The PDK used here is ASAP7 with modified .lib files: the timing, capacitance and power values were changed, while the .lef, .gds and wire RC files are unchanged. All results below are for the modified .lib, and differ from what the original PDK gives.

$ cat config.mk
export PLATFORM = asap7
export DESIGN_NAME = stack_datapath
export DESIGN_NICKNAME = d
export VERILOG_FILES = /design/src/rtl/stack_datapath.sv
export SDC_FILE = /design/constraint.sdc
export NUM_CORES = 1
export LEC_CHECK = 0
export BUFFER_PORTS_ARGS = -buffer_cell BUFx2_ASAP7_75t_R
export CAP_MARGIN = 10
export CELL_PAD_IN_SITES_DETAIL_PLACEMENT = 0
export CELL_PAD_IN_SITES_GLOBAL_PLACEMENT = 2
export CORE_MARGIN = 0.5
export CORE_UTILIZATION = 40
export CORNER = TC
export CTS_CLUSTER_DIAMETER = 50
export DETAILED_ROUTE_END_ITERATION = 6
export HOLD_SLACK_MARGIN = 15.0
export PLACE_DENSITY_LB_ADDON = 0.1
export SYNTH_ARGS = -nofsm -noshare
export SYNTH_HDL_FRONTEND = slang
export SYNTH_SLANG_ARGS = --single-unit
export TC_NLDM_LIB_FILES = /design/modified/asap7sc7p5t_AO_RVT_TT_nldm_211120.lib /design/modified/asap7sc7p5t_INVBUF_RVT_TT_nldm_220122.lib /design/modified/asap7sc7p5t_OA_RVT_TT_nldm_211120.lib /design/modified/asap7sc7p5t_SIMPLE_RVT_TT_nldm_211120.lib /design/modified/asap7sc7p5t_SEQ_RVT_TT_nldm_220123.lib
$ cat constraint.sdc
# times in ps, capacitances in fF
create_clock -name clk -period 614 [get_ports clk]
set_input_delay 122.8 -clock clk [delete_from_list [all_inputs] [get_ports clk]]
set_output_delay 122.8 -clock clk [all_outputs]
set_load 2 [all_outputs]
$ cat src/rtl/stack_datapath.sv
// LIFO datapath that saves and restores call frames for a small controller.
// Popped words are captured in three registered result outputs. Error flags stay set until cleared.
module stack_datapath #(
  parameter int WIDTH = 16,
  parameter int DEPTH = 16,
  parameter int AW    = 4
) (
  input  logic             clk,
  input  logic             rst,
  input  logic             push,
  input  logic             pop,
  input  logic [1:0]       pushSrc,
  input  logic [WIDTH-1:0] flagIn,
  input  logic [WIDTH-1:0] nIn,
  input  logic [WIDTH-1:0] retIn,
  input  logic             enF,
  input  logic             enN,
  input  logic             enRes,
  input  logic             clrErr,
  output logic [WIDTH-1:0] flagOut,
  output logic [WIDTH-1:0] nOut,
  output logic [WIDTH-1:0] resOut,
  output logic [AW:0]      count,
  output logic             empty,
  output logic             full,
  output logic             overflow,
  output logic             underflow,
  output logic             protoErr
);

  logic [WIDTH-1:0] mem [DEPTH];
  logic [AW:0]      countReg;
  logic [WIDTH-1:0] pushWord;
  logic [WIDTH-1:0] topWord;
  logic [AW-1:0]    topAddr;
  logic             isEmpty;
  logic             isFull;
  logic             doPush;
  logic             doPop;
  logic [2:0]       outEn;
  logic [2:0]       errSet;

  always_comb begin
    pushWord = '0;
    case (pushSrc)
      2'd0:    pushWord = flagIn;
      2'd1:    pushWord = nIn;
      2'd2:    pushWord = retIn;
      default: pushWord = '0;
    endcase
  end

  assign isEmpty = (countReg == '0);
  assign isFull  = (countReg == (AW+1)'(DEPTH));
  assign doPush  = push & ~pop & ~isFull;
  assign doPop   = pop & ~push & ~isEmpty;
  assign topAddr = countReg[AW-1:0] - AW'(1);
  assign topWord = mem[topAddr];

  // Memory is never reset; stale words are unreachable once count is zero.
  always_ff @(posedge clk) begin
    if (!rst && doPush) begin
      mem[countReg[AW-1:0]] <= pushWord;
    end
  end

  always_ff @(posedge clk) begin
    if (rst) begin
      countReg <= '0;
    end else if (doPush) begin
      countReg <= countReg + (AW+1)'(1);
    end else if (doPop) begin
      countReg <= countReg - (AW+1)'(1);
    end
  end

  // Result registers: index 0 = flag, 1 = N, 2 = result.
  assign outEn = {enRes, enN, enF};

  for (genvar gi = 0; gi < 3; gi++) begin : gOut
    logic [WIDTH-1:0] dataReg;
    always_ff @(posedge clk) begin
      if (rst) begin
        dataReg <= '0;
      end else if (doPop && outEn[gi]) begin
        dataReg <= topWord;
      end
    end
  end

  // Sticky errors: 0 = overflow, 1 = underflow, 2 = protocol. A new error beats clrErr.
  assign errSet = {push & pop, pop & ~push & isEmpty, push & ~pop & isFull};

  for (genvar gi = 0; gi < 3; gi++) begin : gErr
    logic flagReg;
    always_ff @(posedge clk) begin
      if (rst) begin
        flagReg <= 1'b0;
      end else if (errSet[gi]) begin
        flagReg <= 1'b1;
      end else if (clrErr) begin
        flagReg <= 1'b0;
      end
    end
  end

  assign flagOut   = gOut[0].dataReg;
  assign nOut      = gOut[1].dataReg;
  assign resOut    = gOut[2].dataReg;
  assign count     = countReg;
  assign empty     = isEmpty;
  assign full      = isFull;
  assign overflow  = gErr[0].flagReg;
  assign underflow = gErr[1].flagReg;
  assign protoErr  = gErr[2].flagReg;

endmodule
$ cat asap7_excerpts/config.mk
# Some lines of asap7/config.mk
# The design's config.mk overrides what is set with ?=.
export DONT_USE_CELLS          = *x1p*_ASAP7* *xp*_ASAP7*
export DONT_USE_CELLS          += SDF* ICG*
export PLACE_DENSITY ?= 0.60
export MIN_ROUTING_LAYER       ?= M2
export MIN_CLK_ROUTING_LAYER   ?= M4
export MAX_ROUTING_LAYER       ?= M7
$ cat asap7_excerpts/tech.lef
# Some lines of asap7/lef/asap7_tech_1x_201209.lef
LAYER M2
  TYPE ROUTING ;
  DIRECTION HORIZONTAL ;
  WIDTH 0.018 ;
  PITCH 0.045 0.036 ;
END M2
LAYER M3
  TYPE ROUTING ;
  DIRECTION VERTICAL ;
  PITCH 0.036 ;
  WIDTH 0.018 ;
END M3
LAYER M4
  TYPE ROUTING ;
  DIRECTION HORIZONTAL ;
  PITCH 0.048 ;
  WIDTH 0.024 ;
END M4
LAYER M5
  TYPE ROUTING ;
  DIRECTION VERTICAL ;
  PITCH 0.048 ;
  WIDTH 0.024 ;
END M5
LAYER M6
  TYPE ROUTING ;
  DIRECTION HORIZONTAL ;
  PITCH 0.064 ;
  WIDTH 0.032 ;
END M6
LAYER M7
  TYPE ROUTING ;
  DIRECTION VERTICAL ;
  PITCH 0.064 ;
  WIDTH 0.032 ;
  TYPE ROUTING ;
  DIRECTION VERTICAL ;
END M7
# Some lines of asap7/lef/asap7sc7p5t_28_R_1x_220121a.lef
SITE asap7sc7p5t
  CLASS CORE ;
  SIZE 0.054 BY 0.270 ;
END asap7sc7p5t
$ cat asap7_excerpts/setRC.tcl
# Some lines of asap7/setRC.tcl
# kohm/um and fF/um, for estimates until the routed wires are extracted.
set_layer_rc -layer M2 -resistance 4.62311E-02 -capacitance 1.84542E-01
set_layer_rc -layer M3 -resistance 3.63251E-02 -capacitance 1.53955E-01
set_layer_rc -layer M4 -resistance 2.03083E-02 -capacitance 1.89434E-01
set_layer_rc -layer M5 -resistance 1.93005E-02 -capacitance 1.71593E-01
set_layer_rc -layer M6 -resistance 1.18619E-02 -capacitance 1.76146E-01
set_layer_rc -layer M7 -resistance 1.25311E-02 -capacitance 1.47030E-01
set_wire_rc -signal -resistance 3.23151E-02 -capacitance 1.73323E-01
set_wire_rc -clock -resistance 5.13971E-02 -capacitance 1.44549E-01
$ cat asap7_excerpts/modified/cells.lib
/* Modified .lib (not the original ASAP7 values) */
/* Excerpt of the modified library that the flow read. It holds, for a selection of cell families,
   the type with the most total area after synthesis. Some cells of the worst setup path after
   synthesis are included. Delay tables are given for some arcs of that path, cut to the rows and
   columns near its slews and loads. Where several tables fit an arc's edges, the slowest sets its
   delay; tables that set no delay on this path are left out. Further tables are examples, with
   their first few index points only. All files have the units and conditions of the first. Other
   cells, attributes and tables are omitted. */
/* /design/modified/asap7sc7p5t_AO_RVT_TT_nldm_211120.lib (modified) */
library (asap7sc7p5t_AO_RVT_TT_nldm_211120) {
  delay_model : table_lookup;
  capacitive_load_unit (1,ff);
  leakage_power_unit : "1pW";
  time_unit : "1ps";
  voltage_unit : "1V";
  nom_voltage : 0.7;
  lu_table_template (delay_template_7x7_x1) {
    variable_1 : input_net_transition;
    variable_2 : total_output_net_capacitance;
  }
  cell (AO211x2_ASAP7_75t_R) {
    area : 0.23328;
    pin (Y) {
      direction : output;
      function : "(A1 * A2) + (B) + (C)";
      timing () {
        related_pin : "C";
        timing_sense : positive_unate;
        timing_type : combinational;
        when : "(A1 * !A2 * !B)";
        cell_fall (delay_template_7x7_x1) {
          index_1 ("20, 40, 80, 160");
          index_2 ("1.44, 2.88");
          values ( \
            "36.2359, 40.9015", \
            "43.2107, 47.9575", \
            "52.5161, 57.3336", \
            "64.6983, 69.831" \
          );
        }
      }
    }
    pin (A1) {
      direction : input;
      capacitance : 0.651349;
    }
    pin (A2) {
      direction : input;
      capacitance : 0.613721;
    }
    pin (B) {
      direction : input;
      capacitance : 0.590496;
    }
    pin (C) {
      direction : input;
      capacitance : 0.619106;
    }
  }
  cell (AO21x1_ASAP7_75t_R) {
    area : 0.08748;
    leakage_power () {
      value : 137.106;
    }
    pin (Y) {
      direction : output;
      function : "(A1 * A2) + (B)";
    }
    pin (A1) {
      direction : input;
      capacitance : 0.400338;
    }
    pin (A2) {
      direction : input;
      capacitance : 0.410414;
    }
    pin (B) {
      direction : input;
      capacitance : 0.410931;
    }
  }
}
/* /design/modified/asap7sc7p5t_INVBUF_RVT_TT_nldm_220122.lib (modified) */
library (asap7sc7p5t_INVBUF_RVT_TT_nldm_211120) {
  lu_table_template (delay_template_7x7_x1) {
    variable_1 : input_net_transition;
    variable_2 : total_output_net_capacitance;
  }
  cell (BUFx2_ASAP7_75t_R) {
    area : 0.0729;
    leakage_power () {
      value : 135.062;
    }
    pin (Y) {
      direction : output;
      function : "A";
      timing () {
        related_pin : "A";
        timing_sense : positive_unate;
        timing_type : combinational;
        cell_rise (delay_template_7x7_x1) {
          index_1 ("5, 10");
          index_2 ("1.44, 2.88, 5.76");
          values ( \
            "22.4522, 26.8481, 34.7694", \
            "24.809, 29.1125, 37.179" \
          );
        }
      }
    }
    pin (A) {
      direction : input;
      capacitance : 0.464823;
    }
  }
  cell (INVx1_ASAP7_75t_R) {
    area : 0.04374;
    leakage_power () {
      value : 77.2498;
    }
    pin (Y) {
      direction : output;
      function : "!A";
      timing () {
        related_pin : "A";
        timing_sense : negative_unate;
        timing_type : combinational;
        cell_fall (delay_template_7x7_x1) {
          index_1 ("20, 40");
          index_2 ("2.88, 5.76");
          values ( \
            "35.3313, 53.1782", \
            "47.1997, 67.2941" \
          );
        }
      }
    }
    pin (A) {
      direction : input;
      capacitance : 0.51454;
    }
  }
}
/* /design/modified/asap7sc7p5t_OA_RVT_TT_nldm_211120.lib (modified) */
library (asap7sc7p5t_OA_RVT_TT_nldm_211120) {
  lu_table_template (delay_template_7x7_x1) {
    variable_1 : input_net_transition;
    variable_2 : total_output_net_capacitance;
  }
  power_lut_template (power_template_7x7_x1) {
    variable_1 : input_transition_time;
    variable_2 : total_output_net_capacitance;
  }
  cell (OA21x2_ASAP7_75t_R) {
    area : 0.10206;
    leakage_power () {
      value : 268.511;
    }
    pin (Y) {
      direction : output;
      function : "(A1 * B) + (A2 * B)";
      timing () {
        related_pin : "B";
        timing_sense : positive_unate;
        timing_type : combinational;
        when : "(A1 * !A2)";
        cell_rise (delay_template_7x7_x1) {
          index_1 ("20, 40");
          index_2 ("1.44, 2.88");
          values ( \
            "48.6985, 55.7818", \
            "56.5397, 63.7091" \
          );
        }
      }
      internal_power () {
        related_pin : "B";
        when : "(!A1 * A2)";
        rise_power (power_template_7x7_x1) {
          index_1 ("5, 10");
          index_2 ("1.44, 2.88, 5.76");
          values ( \
            "0.193944, 0.203316, 0.212825", \
            "0.189809, 0.198899, 0.208651" \
          );
        }
      }
    }
    pin (A1) {
      direction : input;
      capacitance : 0.427107;
    }
    pin (A2) {
      direction : input;
      capacitance : 0.450366;
    }
    pin (B) {
      direction : input;
      capacitance : 0.440944;
    }
  }
}
/* /design/modified/asap7sc7p5t_SIMPLE_RVT_TT_nldm_211120.lib (modified) */
library (asap7sc7p5t_SIMPLE_RVT_TT_nldm_211120) {
  lu_table_template (delay_template_7x7_x1) {
    variable_1 : input_net_transition;
    variable_2 : total_output_net_capacitance;
  }
  power_lut_template (power_template_7x7_x1) {
    variable_1 : input_transition_time;
    variable_2 : total_output_net_capacitance;
  }
  cell (AND2x2_ASAP7_75t_R) {
    area : 0.08748;
    leakage_power () {
      value : 115.335;
    }
    pin (Y) {
      direction : output;
      function : "(A * B)";
      timing () {
        related_pin : "A";
        timing_sense : positive_unate;
        timing_type : combinational;
        cell_rise (delay_template_7x7_x1) {
          index_1 ("5, 10, 20");
          index_2 ("1.44, 2.88");
          values ( \
            "34.534, 40.902", \
            "36.6867, 43.0355", \
            "40.7894, 47.1273" \
          );
        }
      }
    }
    pin (A) {
      direction : input;
      capacitance : 0.478493;
    }
    pin (B) {
      direction : input;
      capacitance : 0.521059;
    }
  }
  cell (NAND2x1_ASAP7_75t_R) {
    area : 0.08748;
    leakage_power () {
      value : 83.0243;
    }
    pin (Y) {
      direction : output;
      function : "(!A) + (!B)";
      timing () {
        related_pin : "B";
        timing_sense : negative_unate;
        timing_type : combinational;
        cell_rise (delay_template_7x7_x1) {
          index_1 ("10, 20, 40");
          index_2 ("0.72, 1.44");
          values ( \
            "19.9175, 25.8105", \
            "26.0845, 32.8886", \
            "34.8408, 44.1241" \
          );
        }
      }
      internal_power () {
        related_pin : "B";
        rise_power (power_template_7x7_x1) {
          index_1 ("5, 10");
          index_2 ("0.72, 1.44");
          values ( \
            "0.120215, 0.124997", \
            "0.115486, 0.119232" \
          );
        }
      }
    }
    pin (A) {
      direction : input;
      capacitance : 0.663423;
    }
    pin (B) {
      direction : input;
      capacitance : 0.663522;
    }
  }
  cell (NOR2x1_ASAP7_75t_R) {
    area : 0.08748;
    leakage_power () {
      value : 112.426;
    }
    pin (Y) {
      direction : output;
      function : "(!A * !B)";
      timing () {
        related_pin : "A";
        timing_sense : negative_unate;
        timing_type : combinational;
        cell_rise (delay_template_7x7_x1) {
          index_1 ("5, 10, 20");
          index_2 ("0.72, 1.44");
          values ( \
            "14.8139, 19.2921", \
            "17.2138, 21.7274", \
            "21.0243, 26.0467" \
          );
        }
      }
    }
    pin (A) {
      direction : input;
      capacitance : 0.690938;
    }
    pin (B) {
      direction : input;
      capacitance : 0.701854;
    }
  }
  cell (OR3x1_ASAP7_75t_R) {
    area : 0.08748;
    leakage_power () {
      value : 137.313;
    }
    pin (Y) {
      direction : output;
      function : "(A) + (B) + (C)";
    }
    pin (A) {
      direction : input;
      capacitance : 0.396311;
    }
    pin (B) {
      direction : input;
      capacitance : 0.370552;
    }
    pin (C) {
      direction : input;
      capacitance : 0.370743;
    }
  }
  cell (OR5x1_ASAP7_75t_R) {
    area : 0.11664;
    pin (Y) {
      direction : output;
      function : "(A) + (B) + (C) + (D) + (E)";
      timing () {
        related_pin : "E";
        timing_sense : positive_unate;
        timing_type : combinational;
        cell_fall (delay_template_7x7_x1) {
          index_1 ("10, 20");
          index_2 ("0.72, 1.44");
          values ( \
            "92.1296, 101.081", \
            "95.8613, 104.823" \
          );
        }
      }
    }
    pin (A) {
      direction : input;
      capacitance : 0.346163;
    }
    pin (B) {
      direction : input;
      capacitance : 0.314677;
    }
    pin (C) {
      direction : input;
      capacitance : 0.313564;
    }
    pin (D) {
      direction : input;
      capacitance : 0.313986;
    }
    pin (E) {
      direction : input;
      capacitance : 0.338982;
    }
  }
  cell (XNOR2x2_ASAP7_75t_R) {
    area : 0.16038;
    leakage_power () {
      value : 245.998;
    }
    pin (Y) {
      direction : output;
      function : "(A * B) + (!A * !B)";
      timing () {
        related_pin : "A";
        timing_sense : positive_unate;
        timing_type : combinational;
        when : "B";
        cell_rise (delay_template_7x7_x1) {
          index_1 ("5, 10, 20");
          index_2 ("1.44, 2.88, 5.76");
          values ( \
            "32.8458, 38.389, 47.9085", \
            "34.5776, 40.1201, 49.6415", \
            "37.9497, 43.4738, 52.9597" \
          );
        }
      }
    }
    pin (A) {
      direction : input;
      capacitance : 0.826757;
    }
    pin (B) {
      direction : input;
      capacitance : 0.799296;
    }
  }
}
/* /design/modified/asap7sc7p5t_SEQ_RVT_TT_nldm_220123.lib (modified) */
library (asap7sc7p5t_SEQ_RVT_TT_nldm_220123) {
  lu_table_template (delay_template_7x7) {
    variable_1 : input_net_transition;
    variable_2 : total_output_net_capacitance;
  }
  power_lut_template (passive_power_template_7x1) {
    variable_1 : input_transition_time;
  }
  cell (DFFHQNx1_ASAP7_75t_R) {
    area : 0.2916;
    leakage_power () {
      value : 255.008;
    }
    pin (QN) {
      direction : output;
      function : "IQN";
      timing () {
        related_pin : "CLK";
        timing_sense : non_unate;
        timing_type : rising_edge;
        cell_rise (delay_template_7x7) {
          index_1 ("5, 10, 20");
          index_2 ("0.72, 1.44, 2.88");
          values ( \
            "69.8595, 77.1202, 88.9454", \
            "72.4308, 79.6997, 91.5274", \
            "77.2857, 84.5566, 96.383" \
          );
        }
      }
    }
    pin (CLK) {
      direction : input;
      capacitance : 0.313326;
      internal_power () {
        when : "(!D * !QN)";
        fall_power (passive_power_template_7x1) {
          index_1 ("5, 10, 20");
          values ( \
            "0.579575, 0.576109, 0.570151" \
          );
        }
      }
    }
    pin (D) {
      direction : input;
      capacitance : 0.368823;
    }
    ff (IQN,IQNN) {
      clocked_on : "CLK";
      next_state : "!D";
    }
  }
}
# results with the modified .lib
# After elaboration in Yosys (flattened, before gate mapping)
# Memories as Yosys holds them, arrays and structs flattened.
# Cells that the tools add are included.
# word_totals
in_bits	58
n_memories	1
word_cells	45
output_inout_bits	58
ram_bits	256
regBits	56
# mem_list
name	depth	word_bits	rd	rd_clocked_by_memory_dff	wr	line_no	text
mem	16	16	1	0	1	31	logic [WIDTH-1:0] mem [DEPTH];
# op_classes
n_eq_ne	3
n_reduce_logical	11
bitwise_logic	11
n_addsub	3
n_mux	9
# ops
cell	count
$pmux 16 s3	1
$mux 5	2
$reduce_bool 2->1	4
$and 1x1->1	7
$mux 1	6
$add 5x1->5 const B	1
$eq 5x5->1 const B	1
$logic_not 5->1	1
$sub 5x1->5 const B	1
$logic_and 1x1->1	4
$not 1->1	4
$sub 4x1->4 const B	1
$eq 2x1->1 const B	1
$eq 2x2->1 const B	1
$logic_not 2->1	1
$logic_not 1->1	1

# Longest topological paths before layout
# depth
depth_word	6
ltp_mapped	9
mapped_depth_nobuf	7

# Least setup slack after synthesis
# Ideal clock, no wire load.
# synth_path
kind	input to register
startpoint	input port push
endpoint	memory mem[12][6]
arrival_ps	501.6
required_ps	582.6
slack_ps	81.0
stages	8
n_path_buf	3
cell_sequence	BUFx2 INVx1 AO211x2 OR5x1 BUFx2 BUFx2 NAND2x1 OA21x2
# synth_between
elab_chain_len	5
# synth_lines
item	line_no	text
start: declaration	10	input logic push,
$and 1x1->1 (2 in a row)	55	assign doPush = push & ~pop & ~isFull;
$logic_and 1x1->1	62	if (!rst && doPush) begin
$mux 1	62	
$mux 1 (implied by the code)	63	mem[countReg[AW-1:0]] <= pushWord;
end: declaration	31	
# No other way between the ends.

# Worst setup path in the final report
# layout_path
startpoint	register countReg[0] (netlist: count[0])
endpoint	output port empty
# layout_between
elab_chain_len	1
# layout_lines
item	line_no	text
start: declaration	32	logic [AW:0] countReg;
start signal: assignment	71	countReg <= countReg + (AW+1)'(1);
start signal: assignment	73	countReg <= countReg - (AW+1)'(1);
$logic_not 5->1	53	assign isEmpty = (countReg == '0);
end: declaration	24	output logic empty,
# No other way between the ends.

# The excerpt's cells in the synthesized netlist
# synth_cell_usage
cell	count	total_area_um2
DFFHQNx1	312	90.979
NAND2x1	348	30.443
OA21x2	263	26.842
BUFx2	169	12.320
INVx1	160	6.998
AO21x1	61	5.336
OR3x1	60	5.249
AND2x2	44	3.849
AO211x2	9	2.100
XNOR2x2	6	0.962
OR5x1	5	0.583
NOR2x1	4	0.350
types not in the excerpt (24)	265	31.712
all cells	1706	217.723

# Worst setup path after synthesis, arc by arc
# Ideal clock, no wire load.
# synth_path_start
kind	input to register
port_arrival_ps	122.8
# synth_path_arcs
cell	arc	edges	in_slew_ps	load_fF	cell_delay_ps	out_arrival_ps
BUFx2	A -> Y	rise -> rise	0.0	4.42	28.8	151.6
INVx1	A -> Y	rise -> fall	30.4	4.02	49.1	200.6
AO211x2	C -> Y	fall -> fall	62.2	1.67	49.1	249.8
OR5x1	E -> Y	fall -> fall	17.2	0.46	91.7	341.4
BUFx2	A -> Y	fall -> fall	28.9	2.72	38.5	379.9
BUFx2	A -> Y	fall -> fall	18.7	6.64	43.3	423.2
NAND2x1	B -> Y	fall -> rise	34.8	0.44	29.2	452.5
OA21x2	B -> Y	rise -> rise	34.8	0.37	49.2	501.6
# synth_path_end
arrival_ps	501.6
required_ps	582.6
slack_ps	81.0

# results with the modified .lib
==> results.ini <==
[setup_path]
critical_path_class=register to output pin
crit_fanout=10
crit_arrival_ps=455
cp-start-kind=register
cp.required_ps=491
r2r_slack_ps=40
end_kind=output pin

[clocking]
cts_setup_buffers=0
post_cts_resized=0
cts_tree=built
cts_max_level=1
cts_made_buffers=19
cts.sinks=312
clk_pin_slew_ps=18
cts_hold_buf=0
clk_latency_ps=119
cts_buffer_depth=3
cts_root_buffer=BUFx8

[logic_synthesis]
ys.warnings.count=1
yosysSeqAreaShare_pct=41.8
async_flop_share_pct=0
synth_cell_types=36
synth_nets=1764
netlist_area_um2=218
synth-seq-cells=312
ys.flop_type=DFFHQNx1
syn_area_per_cell_um2=0.128
synth_cells=1706

[die]
rows=86
ios=116
die_w_um=24.3
dieArea_um2=592
initial_utilization_pct=40.3
core-area_um2=540
die_h_um=24.3

[finish]
drive_above_1_share_pct=37.1
nNetsFinal=1771
final_util_pct=42.7
finalNonFillerCells=1898
syn2layout_area_growth_pct=5.96
finalInstanceArea_um2=231
insertedDiodeCount=0

[drt]
firstDrtPassIters=4
wirelength_mm=5.15
routed_via_density=7.81
wire_per_inst_um=2.71
drc=0
m2Wirelength_mm=2.34
antenna_left=0
wl_m4_um=312
wl_m3_mm=2.40
num_vias=14820
drtIter0Drc=334

[pwr]
peakVddDrop_mv=2.35
power_frac_clock_pct=21.6
p_int_mw=1.55
powerDensity_mw_per_mm2=9100
seqPwrFrac_pct=46.4
swShare_pct=26.1
comb_power_share_pct=31.9
p_leak_nw=250
power.switching_mw=0.548

[timing]
tightest_slew_ps=196
setup_tns_ps=0
skew_ps=10.3
fmax_ghz=1.73
relSlewSlack_pct=38.8
maxSlewViolCount=0
min_period_ps=577
whs_ps=50.5
finalCritPeriodShare_pct=94.0
hold_violations=0
rsz0062_at_grt=false
setup_viol=0

[place]
gp_congestion=0.544
dp_hpwl_mm=3.47
placed_area_um2=223
dp_cells=1864
portBuffers=115

[global_route]
grt_max_degree=67
grt_pass1_wl_mm=7.59
overflow=0
grt_usage_pct=10.3
grt_pass1_vias=12832

[worst_hold_path]
hp-class=primary input to register

[flow_run]
cap_violations=0

[status]
status=finished clean

-- synth_stat cells, types with 5 or more instances --
library cell	number	area [um2]
NAND2x1	348	30.4
DFFHQNx1	312	91.0
OA21x2	263	26.8
BUFx2	169	12.3
INVx1	160	7.00
OA211x2	94	11.0
AO21x1	61	5.34
OR3x1	60	5.25
AND2x2	44	3.85
AO32x1	34	3.97
AND3x1	23	2.01
AO221x1	18	2.62
AO22x1	16	2.10
OAI22x1	16	2.33
BUFx3	11	0.962
AND5x1	9	1.05
AO211x2	9	2.10
OR4x1	8	0.816
XNOR2x2	6	0.962
AOI21x1	5	0.583
OA222x2	5	0.875
OA31x2	5	1.09
OR5x1	5	0.583
-- per-stage QoR --
step           worst slack (ps)  power, mW
2_1_floorplan              81.0       1.56
3_3_place_gp               41.7       1.67
3_5_place_dp               36.4       1.67
4_1_cts                    33.4       2.11
5_1_grt                    19.0       2.17
6_report                   36.6       2.10
-- final cells by class --
cell class	instances	area, um2
clock buffer	28	7.16
clock inverter	6	0.685
fill	2800	310
inverter	165	7.41
multi-input combinational	1049	106
sequential	312	91.0
tap	172	5.02
timing repair buffer	166	13.3
-- cells by family (layout without fill, tap and decap cells) --
group / after synthesis / count (layout) / synth area share (%)
DFF: 312 / 312 / 41.8
xor gates and xnor gates: 6 / 6 / 0.442
and+or+nand+nor: 511 / 511 / 20.9
buffers and inverters: 345 / 365 / 9.48
AOI/OAI and AO/OA: 532 / 532 / 27.4
-- cell usage in the layout, fill, tap and decap left out, types with 3 or more instances in the layout --
cell,synthesis,final
NAND2x1,348,348
DFFHQNx1,312,310
OA21x2,263,263
INVx1,160,159
BUFx2,169,118
OA211x2,94,94
AO21x1,61,61
OR3x1,60,60
AND2x2,44,44
BUFx3,11,43
AO32x1,34,34
AND3x1,23,23
AO221x1,18,18
AO22x1,16,16
OAI22x1,16,16
BUFx16f,0,16
AO211x2,9,9
AND5x1,9,9
OR4x1,8,8
BUFx6f,0,8
XNOR2x2,6,6
INVx2,3,5
OR5x1,5,5
OA222x2,5,5
AOI21x1,5,5
OA31x2,5,5
NOR2x1,4,4
OAI21x1,4,4
INVx4,0,3
AND4x1,3,3
BUFx8,0,3
BUFx10,0,3
-- power groups by stage --
| stage | Sequential [mW] | Combinational [mW] | Clock [mW] |
|---|---|---|---|
| after floorplan | 0.989 | 0.569 | 0 |
| after global placement | 1.00 | 0.667 | 0 |
| after detailed placement | 1.00 | 0.670 | 0 |
| after CTS | 0.976 | 0.673 | 0.461 |
| after global routing | 0.983 | 0.710 | 0.478 |
| final | 0.975 | 0.670 | 0.454 |
-- sequential cells by signal, indices dropped and copies added, names as in the netlist --
| name | cells |
|---|---|
| resOut | 16 |
| nOut | 16 |
| underflow | 1 |
| mem | 256 |
| flagOut | 16 |
| protoErr | 1 |
| overflow | 1 |
| count | 5 |
-- routing by layer --
layer  track usage (%)  part of all wire (%)  vias up
M7                   0                     0        -
M6                   0                     0        0
M5                1.36                   1.8        0
M4                1.73                   6.1      106
M3                20.5                    47      583
M2                26.7                    45     8389
M1                   -                     -     5742
-- final timing paths --
path                                 start    endpoint  depth (start not counted)
worst max-delay path              count[0]       empty                          4
worst min-delay path                   rst    overflow                          2
worst max register to register    count[0]  flagOut[4]                          6
worst min register to register  resOut[11]  resOut[11]                          2
-- worst max-delay path, cell delays in order (launching register included) --
cell      delay, ps
DFFHQNx2        109
AND4x2           95
NAND2x2          56
INVx6            36
BUFx2            39
Note: power is estimated with default switching activity, not from simulation.
